**config.mk**
```make
export PLATFORM = asap7
export DESIGN_NAME = calc_port_sequencer
export DESIGN_NICKNAME = d
export VERILOG_FILES = /design/src/rtl/calc_port_sequencer.sv
export SDC_FILE = /design/constraint.sdc
export NUM_CORES = 1
export LEC_CHECK = 0
export BUFFER_PORTS_ARGS = -buffer_cell BUFx2_ASAP7_75t_R
export CORE_UTILIZATION = 61
export CORNER = TC
export CTS_BUF_LIST = BUFx8_ASAP7_75t_R
export DETAILED_ROUTE_END_ITERATION = 8
export GPL_TIMING_DRIVEN = 0
export PLACE_DENSITY = 0.83
export SLEW_MARGIN = 40
export SYNTH_ARGS = -nofsm -noshare
export SYNTH_HDL_FRONTEND = slang
export SYNTH_SLANG_ARGS = --single-unit
```
**constraint.sdc**
```tcl
# times in ps, capacitances in fF
create_clock -name c_clk -period 420 [get_ports c_clk]
set_clock_uncertainty 10 [all_clocks]
set_input_delay 21 -clock c_clk [delete_from_list [all_inputs] [get_ports c_clk]]
set_output_delay 21 -clock c_clk [all_outputs]
set_load 1 [all_outputs]
```
**src/rtl/calc_port_sequencer.sv**
```systemverilog
// Per-port front end for the four-port calculator: buffers (cmd, op1, op2) requests, serialises them
// onto the two-cycle command bus and returns the response. Define CALC_PORT_STATS_EN for event counters.
module calc_port_sequencer #(
  parameter int FIFO_DEPTH = 4,
  parameter int TIMEOUT    = 64
) (
  input  logic        c_clk,
  input  logic        reset,
  input  logic        req_valid,
  output logic        req_ready,
  input  logic [3:0]  req_cmd,
  input  logic [31:0] req_op1,
  input  logic [31:0] req_op2,
  output logic [3:0]  calc_cmd,
  output logic [31:0] calc_data,
  input  logic [1:0]  calc_resp,
  input  logic [31:0] calc_rdata,
  output logic        rsp_valid,
  input  logic        rsp_ready,
  output logic [1:0]  rsp_resp,
  output logic [31:0] rsp_data,
  output logic        busy,
  output logic        timeout_err
`ifdef CALC_PORT_STATS_EN
  ,
  output logic [15:0] stat_issued,
  output logic [15:0] stat_done,
  output logic [15:0] stat_timeout,
  output logic [15:0] stat_spurious
`endif
);

  localparam int AW = $clog2(FIFO_DEPTH);
  localparam int CW = $clog2(TIMEOUT + 1);

  typedef enum logic [2:0] {IDLE, SEND_OP1, SEND_OP2, WAIT_RESP, HOLD_RESP} state_e;

  typedef struct packed {
    logic [3:0]  cmd;
    logic [31:0] op1;
    logic [31:0] op2;
  } req_t;

  state_e        state_q, state_d;
  req_t          mem_q [FIFO_DEPTH];
  req_t          head;
  logic [AW:0]   wr_ptr_q, wr_ptr_d, rd_ptr_q, rd_ptr_d;
  logic [CW-1:0] cnt_q, cnt_d, cnt_inc;
  logic          push, pop, empty, full_d, expire;

  logic [3:0]  calc_cmd_q, calc_cmd_d;
  logic [31:0] calc_data_q, calc_data_d;
  logic        rsp_valid_q, rsp_valid_d;
  logic [1:0]  rsp_resp_q, rsp_resp_d;
  logic [31:0] rsp_data_q, rsp_data_d;
  logic        timeout_err_q, timeout_err_d;
  logic        req_ready_q, req_ready_d;
  logic        busy_q, busy_d;

  always_comb begin
    empty   = (wr_ptr_q == rd_ptr_q);
    push    = req_valid && req_ready_q;
    head    = mem_q[rd_ptr_q[AW-1:0]];
    cnt_inc = cnt_q + 1'b1;
    expire  = (cnt_inc == CW'(TIMEOUT));
  end

  // Next-state logic.
  always_comb begin
    state_d = state_q;
    case (state_q)
      IDLE:      if (!empty && head.cmd != 4'd0) state_d = SEND_OP1;
      SEND_OP1:  state_d = SEND_OP2;
      SEND_OP2:  state_d = WAIT_RESP;
      WAIT_RESP: if (calc_resp != 2'd0 || expire) state_d = HOLD_RESP;
      HOLD_RESP: if (rsp_ready) state_d = IDLE;
      default:   state_d = IDLE;
    endcase
  end

  // Output / datapath next values.
  // NOTE: every signal gets a default before the case so no path leaves it unassigned (no latches).
  always_comb begin
    calc_cmd_d    = calc_cmd_q;
    calc_data_d   = calc_data_q;
    rsp_valid_d   = rsp_valid_q;
    rsp_resp_d    = rsp_resp_q;
    rsp_data_d    = rsp_data_q;
    timeout_err_d = 1'b0;
    cnt_d         = cnt_q;
    pop           = 1'b0;
    case (state_q)
      IDLE: begin
        if (!empty && head.cmd == 4'd0) begin
          pop = 1'b1;
        end else if (!empty) begin
          calc_cmd_d  = head.cmd;
          calc_data_d = head.op1;
        end
      end
      SEND_OP1: begin
        calc_cmd_d  = 4'd0;
        calc_data_d = head.op2;
        pop         = 1'b1;
      end
      SEND_OP2: begin
        calc_cmd_d  = 4'd0;
        calc_data_d = 32'd0;
        cnt_d       = '0;
      end
      WAIT_RESP: begin
        if (calc_resp != 2'd0) begin
          rsp_resp_d  = calc_resp;
          rsp_data_d  = calc_rdata;
          rsp_valid_d = 1'b1;
        end else begin
          cnt_d = cnt_inc;
          if (expire) begin
            rsp_resp_d    = 2'd3;
            rsp_data_d    = 32'd0;
            rsp_valid_d   = 1'b1;
            timeout_err_d = 1'b1;
          end
        end
      end
      HOLD_RESP: if (rsp_ready) rsp_valid_d = 1'b0;
      default: ;
    endcase
  end

  // Pointers carry one extra wrap bit so full and empty differ only in the MSB.
  always_comb begin
    wr_ptr_d    = wr_ptr_q + (AW+1)'(push);
    rd_ptr_d    = rd_ptr_q + (AW+1)'(pop);
    full_d      = (wr_ptr_d[AW] != rd_ptr_d[AW]) && (wr_ptr_d[AW-1:0] == rd_ptr_d[AW-1:0]);
    req_ready_d = !full_d;
    busy_d      = (state_d != IDLE) || (wr_ptr_d != rd_ptr_d);
  end

  // NOTE: the FIFO storage has no reset; the pointers alone decide which entries are valid.
  always_ff @(posedge c_clk) begin
    if (push) mem_q[wr_ptr_q[AW-1:0]] <= '{cmd: req_cmd, op1: req_op1, op2: req_op2};
  end

  // NOTE: sequential state uses non-blocking assignments so every flop samples pre-edge values.
  always_ff @(posedge c_clk or negedge reset) begin
    if (!reset) begin
      state_q       <= IDLE;
      wr_ptr_q      <= '0;
      rd_ptr_q      <= '0;
      cnt_q         <= '0;
      calc_cmd_q    <= 4'd0;
      calc_data_q   <= 32'd0;
      rsp_valid_q   <= 1'b0;
      rsp_resp_q    <= 2'd0;
      rsp_data_q    <= 32'd0;
      timeout_err_q <= 1'b0;
      req_ready_q   <= 1'b1;
      busy_q        <= 1'b0;
    end else begin
      state_q       <= state_d;
      wr_ptr_q      <= wr_ptr_d;
      rd_ptr_q      <= rd_ptr_d;
      cnt_q         <= cnt_d;
      calc_cmd_q    <= calc_cmd_d;
      calc_data_q   <= calc_data_d;
      rsp_valid_q   <= rsp_valid_d;
      rsp_resp_q    <= rsp_resp_d;
      rsp_data_q    <= rsp_data_d;
      timeout_err_q <= timeout_err_d;
      req_ready_q   <= req_ready_d;
      busy_q        <= busy_d;
    end
  end

  assign req_ready   = req_ready_q;
  assign calc_cmd    = calc_cmd_q;
  assign calc_data   = calc_data_q;
  assign rsp_valid   = rsp_valid_q;
  assign rsp_resp    = rsp_resp_q;
  assign rsp_data    = rsp_data_q;
  assign busy        = busy_q;
  assign timeout_err = timeout_err_q;

`ifdef CALC_PORT_STATS_EN
  logic        issue, capture, spurious;
  logic [15:0] st_issued_q, st_done_q, st_timeout_q, st_spurious_q;

  function automatic logic [15:0] sat_inc(logic [15:0] v, logic en);
    return (en && v != 16'hFFFF) ? v + 16'd1 : v;
  endfunction

  assign issue    = (state_q == IDLE) && (state_d == SEND_OP1);
  assign capture  = (state_q == WAIT_RESP) && (calc_resp != 2'd0);
  assign spurious = (state_q != WAIT_RESP) && (calc_resp != 2'd0);

  always_ff @(posedge c_clk or negedge reset) begin
    if (!reset) begin
      st_issued_q   <= 16'd0;
      st_done_q     <= 16'd0;
      st_timeout_q  <= 16'd0;
      st_spurious_q <= 16'd0;
    end else begin
      st_issued_q   <= sat_inc(st_issued_q, issue);
      st_done_q     <= sat_inc(st_done_q, capture);
      st_timeout_q  <= sat_inc(st_timeout_q, timeout_err_d);
      st_spurious_q <= sat_inc(st_spurious_q, spurious);
    end
  end

  assign stat_issued   = st_issued_q;
  assign stat_done     = st_done_q;
  assign stat_timeout  = st_timeout_q;
  assign stat_spurious = st_spurious_q;
`endif

endmodule

```
=== After elaboration in Yosys (flattened, before gate mapping) ===
Memory sizes are Yosys's and may differ from the RTL's.
Cells that the tools add are included.

* Memories kept: 1
* Bits in registers: 90
* Word-level logic and storage cells: 81
* Memory bits (writable): 272
* Input bits: 106

* Add/sub/neg operators: 3
* Reduce and logical (&&, ||, !) cells: 24
* Equality and inequality tests: 14
* Multiplexer cells: 27

{| class="wikitable"
|+ Memories
! memory !! depth !! width !! rd ports !! clocked after memory_dff !! write ports !! RTL line !! source
|-
| mem_q || 4 || 68 || 1 || 0 || 1 || 45 || <nowiki>req_t mem_q [FIFO_DEPTH];</nowiki>
|}

{| class="wikitable"
|+ Operators with widths
! cell !! count
|-
| 2-to-1 mux 32 bit || 4
|-
| one-hot mux 32 bit (3 select lines) || 1
|-
| one-hot mux 3 bit (5 select lines) || 1
|-
| one-hot mux 7 bit (2 select lines) || 1
|-
| nonzero test 2 bit || 5
|-
| 2-to-1 mux 1 bit || 9
|-
| 2-to-1 mux 3 bit || 3
|-
| AND reduction 3 bit || 3
|-
| 2-to-1 mux 4 bit || 2
|-
| inequality test 2 bit (second input constant) || 4
|-
| one-hot mux 4 bit (2 select lines) || 1
|-
| adder 7 x 1 -> 7 bit (second input constant) || 1
|-
| == test 7 bit (second input constant) || 1
|-
| 2-to-1 mux 7 bit || 1
|-
| adder 3 x 1 -> 3 bit || 2
|-
| == test 3 x 2 -> 1 bit (second input constant) || 2
|-
| nonzero test 3 bit || 2
|-
| logical AND 1 bit || 4
|-
| zero test 4 bit || 1
|-
| 2-to-1 mux 2 bit || 2
|-
| one-hot mux 1 bit (2 select lines) || 2
|-
| AND reduction 2 bit || 2
|-
| nonzero test 4 bit || 1
|-
| == test 3 x 1 -> 1 bit (second input constant) || 1
|-
| 10 further kinds || 12
|}

=== Logic depth before layout (Yosys ltp) ===
* Depth in word-level cells: 9
* Gate-level depth with buffers: 11
* Gate-level depth less buffers: 7

=== Worst setup path after synthesis ===
Ideal clock, no wire load.

* Kind: flip-flop to flip-flop
* From: reg rd_ptr_q[1]
* To: reg busy_q (netlist: busy)
* Clock period less this slack: 371.3 ps
* Arrival: 353.1 ps
* Slack: 48.7 ps
* Stages on the path, launching flop included: 11
* Path through: DFFASRHQNx1 -> BUFx6f -> BUFx12f -> NAND2x1 -> OA211x2 -> OR4x1 -> OA33x2 -> BUFx6f -> OR3x2 -> XNOR2x1 -> OR5x1

* Longest elaborated chain between the ends: 8
* Elaborated cells between the ends (all ways): 15

{| class="wikitable"
|+ RTL lines
! element !! RTL line !! source
|-
| start, declared || 47 || <nowiki>logic [AW:0] wr_ptr_q, wr_ptr_d, rd_ptr_q, rd_ptr_d;</nowiki>
|-
| start signal, assigned || 163 || <nowiki>rd_ptr_q <= rd_ptr_d;</nowiki>
|-
| memory read (4 x 68 bit) / == test 3 bit (equally long branches) || -- ||
|-
| zero test 4 bit / zero test 1 bit (equally long branches) || -- ||
|-
| logical AND 1 bit || 94 || <nowiki>if (!empty && head.cmd == 4'd0) begin</nowiki>
|-
| 2-to-1 mux 1 bit || 94 ||
|-
| one-hot mux 1 bit (2 select lines) || 92 || <nowiki>case (state_q)</nowiki>
|-
| adder 3 x 1 -> 3 bit || 134 || <nowiki>rd_ptr_d = rd_ptr_q + (AW+1)'(pop);</nowiki>
|-
| inequality test 3 bit || 137 || <nowiki>busy_d = (state_d != IDLE) || (wr_ptr_d != rd_ptr_d);</nowiki>
|-
| logical OR 1 bit (*) || 137 ||
|-
| named net busy_d || 58 || <nowiki>logic busy_q, busy_d;</nowiki>
|-
| end signal, assigned || 172 || <nowiki>busy_q <= busy_d;</nowiki>
|-
| end, declared || 58 ||
|}

The timed path passes the listed nets; every way through them passes the cells marked *.
A chain may end at the register's enable or synchronous reset.

=== Worst setup path in the final report ===
Ends and elaborated chain as after synthesis.

==> impl_results.md <==
- Status: finished clean
- Slowest stage cell, crit path: DFFASRHQNx1_ASAP7_75t_R
- Number of inserted diodes: 0
- Total wire length: 6630 um
- Synth Warn #: 1
- Largest driver fanout on the critical path: 10
- Number of H-tree branching levels: 2
- Clock tree root buffer cell: BUFx8_ASAP7_75t_R
- Classification of the worst setup path: register to register
- Critical path arrival: 480 ps
- Measured slew at the worst slew-check pin: 170 ps
- Pre-CTS WS: 12.6 ps
- Clock Sink Count: 362
- X dimension of the die: 21.7 um
- Origin of the critical flop-to-flop path: rd_ptr_q[1]
- Required time at the worst-slack endpoint: 491 ps
- Post-detailed-route DRC marker count: 0
- Detailed router's first-iteration violation count: 482
- Max-cap violation count: 0
- Unrepaired setup endpoints after global routing: false
- Worst setup slack after layout: 11.2 ps
- Cell area after synthesis: 237 um2
- Vias in the first global route: 18900
- Kind of capture point of the worst setup path: register
- Mapped Avg Cell Area: 0.129 um2
- Mapped Cells: 1841
- Worst hold path class: input pin to register
- Antenna Violating Nets Remaining: 0
- Sink of the worst hold path: mem_q[1][53]
- Clock network latency to the later pin of the worst-skew pair: 87 ps
- Number of filler cells placed in the layout: 1630
- Worst path max stage delay: 63 ps
- Critical path buffer and inverter count: 3
- Fin Setup TNS: 0 ps
- Num ports: 180
- Die Y: 21.7 um
- Total half-perimeter wirelength after legalization and detailed placement: 3960 um
- Final weighted congestion in routability-driven placement: 0.595
- Final hold violations: 0
- Layout area overhead: 26.5%
- Length of the first detailed-routing pass in iterations: 4
- First-pass GRT wire length: 10100 um
- Number of register bits inferred by synthesis: 362
- P per Cell Area: 20500 nW/um2
- Slack of the worst reg-to-reg path: 11 ps
- Pin count of the biggest net entering global routing: 36
- Total CTS buffers: 43
- Unique cell type count in the Yosys netlist: 32
- Reported leakage power: 0.237 uW
- Family with the most delay on the worst path: simple AND/OR/NAND/NOR gates
- Row cnt: 72
- Count of buffers added by post-CTS timing repair for setup: 0
- Sequential cell area fraction in the yosys report: 0.478
- Number of buffers inserted by port buffering: 179
- Final number of max-transition violations: 0
- NumNets Final: 2686
- Capture instance of the worst register-to-register path: busy
- Start point of the worst min-delay path: req_op1[21]
- Fraction of layout cells with a size suffix above 1: 0.388
- Cell depth of the worst flop-to-flop path: 9
- Post-route minimum period: 409 ps
- Full die area: 472 um2
- Via-per-instance ratio: 7.43
- Final worst path period share: 0.973
- Bufs on Longest Clock Path: 3
- CTS clk-pin slew, worst paths: 17 ps
- Most frequent cell on the critical path: BUFx6f_ASAP7_75t_R
- CTS tree: done
- Combined global-route utilization of all metal layers: 0.166
- Relative slew slack: 0.467
- Wire length per cell after detailed routing: 2.41 um
- Startpoint class of the critical path: register
- Effective utilization at floorplan: 0.621
- Cell chain of the critical path: BUFx6f, BUFx3, OA211x2, OR4x1, OA33x2, BUFx6f, OR3x2, XNOR2x1, OR5x1
- Final Setup Violations: 0
- WHS Path Cells: 5
- Stages on the worst setup path: 9
- Overall overflow remaining after global route: 0
- Achievable frequency: 2450 MHz
- Core Area: 382 um2
- Worst voltage drop across the vdd grid: 6400 uV
- Count of vias placed by the detailed router: 20400
==> what timing repair did <==
action                                  4_1_cts  5_1_grt
endpoints found under the setup margin        0       13
resized for setup                             0        4
hold buffers                                421        3
endpoints found under the hold margin       373        3
==> synth_stat cells <==
| master | n | share of area |
|---|---|---|
| OR3x1_ASAP7_75t_R | 41 | 0.015 |
| AO32x1_ASAP7_75t_R | 35 | 0.017 |
| BUFx2_ASAP7_75t_R | 132 | 0.041 |
| XNOR2x2_ASAP7_75t_R | 6 | 0.0041 |
| NOR3x1_ASAP7_75t_R | 1 | 0.00068 |
| AND2x2_ASAP7_75t_R | 76 | 0.028 |
| BUFx6f_ASAP7_75t_R | 2 | 0.0012 |
| NAND3x1_ASAP7_75t_R | 1 | 0.00068 |
| OA33x2_ASAP7_75t_R | 1 | 0.00061 |
| AND5x1_ASAP7_75t_R | 1 | 0.00049 |
| OR4x1_ASAP7_75t_R | 4 | 0.0017 |
| BUFx12f_ASAP7_75t_R | 1 | 0.0011 |
| OAI21x1_ASAP7_75t_R | 3 | 0.0015 |
| OA21x2_ASAP7_75t_R | 10 | 0.0043 |
| AOI21x1_ASAP7_75t_R | 1 | 0.00049 |
| DFFHQNx1_ASAP7_75t_R | 272 | 0.33 |
| INVx1_ASAP7_75t_R | 231 | 0.043 |
| AND4x1_ASAP7_75t_R | 37 | 0.016 |
| AO21x1_ASAP7_75t_R | 382 | 0.14 |
| AND3x1_ASAP7_75t_R | 5 | 0.0018 |
| XNOR2x1_ASAP7_75t_R | 1 | 0.00074 |
| TIEHIx1_ASAP7_75t_R | 1 | 0.00018 |
| OR5x1_ASAP7_75t_R | 1 | 0.00049 |
| OR2x2_ASAP7_75t_R | 6 | 0.0022 |
| BUFx3_ASAP7_75t_R | 1 | 0.00037 |
| XOR2x2_ASAP7_75t_R | 6 | 0.0041 |
| DFFASRHQNx1_ASAP7_75t_R | 90 | 0.14 |
| OR3x2_ASAP7_75t_R | 1 | 0.00043 |
| OA211x2_ASAP7_75t_R | 106 | 0.052 |
| NOR2x1_ASAP7_75t_R | 241 | 0.089 |
| NAND2x1_ASAP7_75t_R | 144 | 0.053 |
| AO22x1_ASAP7_75t_R | 1 | 0.00055 |
==> how the worst max path moves through the flow <==
stage	start	endpoint
after global routing	rd_ptr_q[1]	calc_cmd[0]
after floorplan	rd_ptr_q[1]	busy
after detailed placement	rd_ptr_q[1]	calc_cmd[0]
after CTS	rd_ptr_q[1]	calc_cmd[0]
final	rd_ptr_q[1]	busy
after global placement	rd_ptr_q[0]	calc_cmd[1]
==> report_power, final <==
group	leakage (uW)	switching [uW]	internal [uW]	total, uW
logic	0.146	1520	1580	3100
registers	0.0776	337	1900	2240
clock network	0.0132	371	428	799
total	0.237	2230	3910	6140
==> state kept, by name, indices dropped and copies added (netlist names), 2 cells and up <==
signal,count
rsp_resp,2
calc_data,32
state_q,3
wr_ptr_q,3
cnt_q,7
calc_cmd,4
rd_ptr_q,3
mem_q,272
rsp_data,32
==> cells by family after synthesis <==
| group | Yosys count | share of synthesized area |
|---|---|---|
| buf+inv | 367 | 0.0858 |
| simple gates | 559 | 0.210 |
| xor+xnor | 13 | 0.00885 |
| flops | 362 | 0.478 |
| compound gates | 539 | 0.218 |
| other cells | 1 | 0.000184 |
==> worst reg2reg max path: cells and delay by family (launching register included) <==
kind,cells,stage delay (ps)
flops,1,63
buf+inv,3,79
compound gates,2,83
simple gates,3,144
xor+xnor,1,24
==> layout by cell type (no fill, tap or decap), types with 2 or more instances in the layout <==
master                   Yosys  layout
TIEHIx1_ASAP7_75t_R          1      90
BUFx3_ASAP7_75t_R            1       5
OA21x2_ASAP7_75t_R          10      10
DFFHQNx1_ASAP7_75t_R       272     272
XOR2x2_ASAP7_75t_R           6       6
OR2x2_ASAP7_75t_R            6       6
NOR2x1_ASAP7_75t_R         241     241
AO32x1_ASAP7_75t_R          35      35
XNOR2x2_ASAP7_75t_R          6       6
DFFASRHQNx1_ASAP7_75t_R     90      90
BUFx16f_ASAP7_75t_R          0       2
AND2x2_ASAP7_75t_R          76      76
OR4x1_ASAP7_75t_R            4       4
BUFx8_ASAP7_75t_R            0      52
INVx2_ASAP7_75t_R            0       5
OA211x2_ASAP7_75t_R        106     106
OAI21x1_ASAP7_75t_R          3       3
INVx1_ASAP7_75t_R          231     245
AO21x1_ASAP7_75t_R         382     382
NAND2x1_ASAP7_75t_R        144     144
BUFx2_ASAP7_75t_R          132     730
AND4x1_ASAP7_75t_R          37      37
OR3x1_ASAP7_75t_R           41      41
BUFx6f_ASAP7_75t_R           2       2
AND3x1_ASAP7_75t_R           5       5
==> metrics by stage <==
step           area [um2]  cells  hold slack, ps   util  power (uW)
4_1_cts               300   2749           0.112  0.785        6010
5_1_grt               300   2752           0.172  0.786        6290
3_5_place_dp          259   2255            31.5  0.678        5000
2_1_floorplan         241   1930           -15.7      -        4520
6_report              300   2752            4.23  0.786        6140
3_3_place_gp          258   2253            37.8  0.676        4960
==> area by class of cell <==
type / instances / area (um2) / share of cell area
sequential: 362 / 113 / 0.378
inverter: 231 / 10.1 / 0.0337
multi-input combinational: 1111 / 103 / 0.345
tap: 144 / 4.20 / 0.0140
tie: 90 / 3.94 / 0.0131
timing repair buffer: 605 / 44.6 / 0.149
clock inverter: 21 / 1.06 / 0.00355
buffer: 136 / 10.3 / 0.0344
clock buffer: 52 / 9.10 / 0.0303
==> routing by layer <==
| metal | global-route usage | vias up | routed length, um |
|---|---|---|---|
| M7 | 0 | - | 0 |
| M6 | 0 | 0 | 1 |
| M5 | 0.0511 | 4 | 303 |
| M4 | 0.0393 | 282 | 913 |
| M3 | 0.362 | 1974 | 3380 |
| M2 | 0.355 | 10800 | 2030 |
| M1 | - | 7424 | - |
Power figures use the tool's default switching activity.
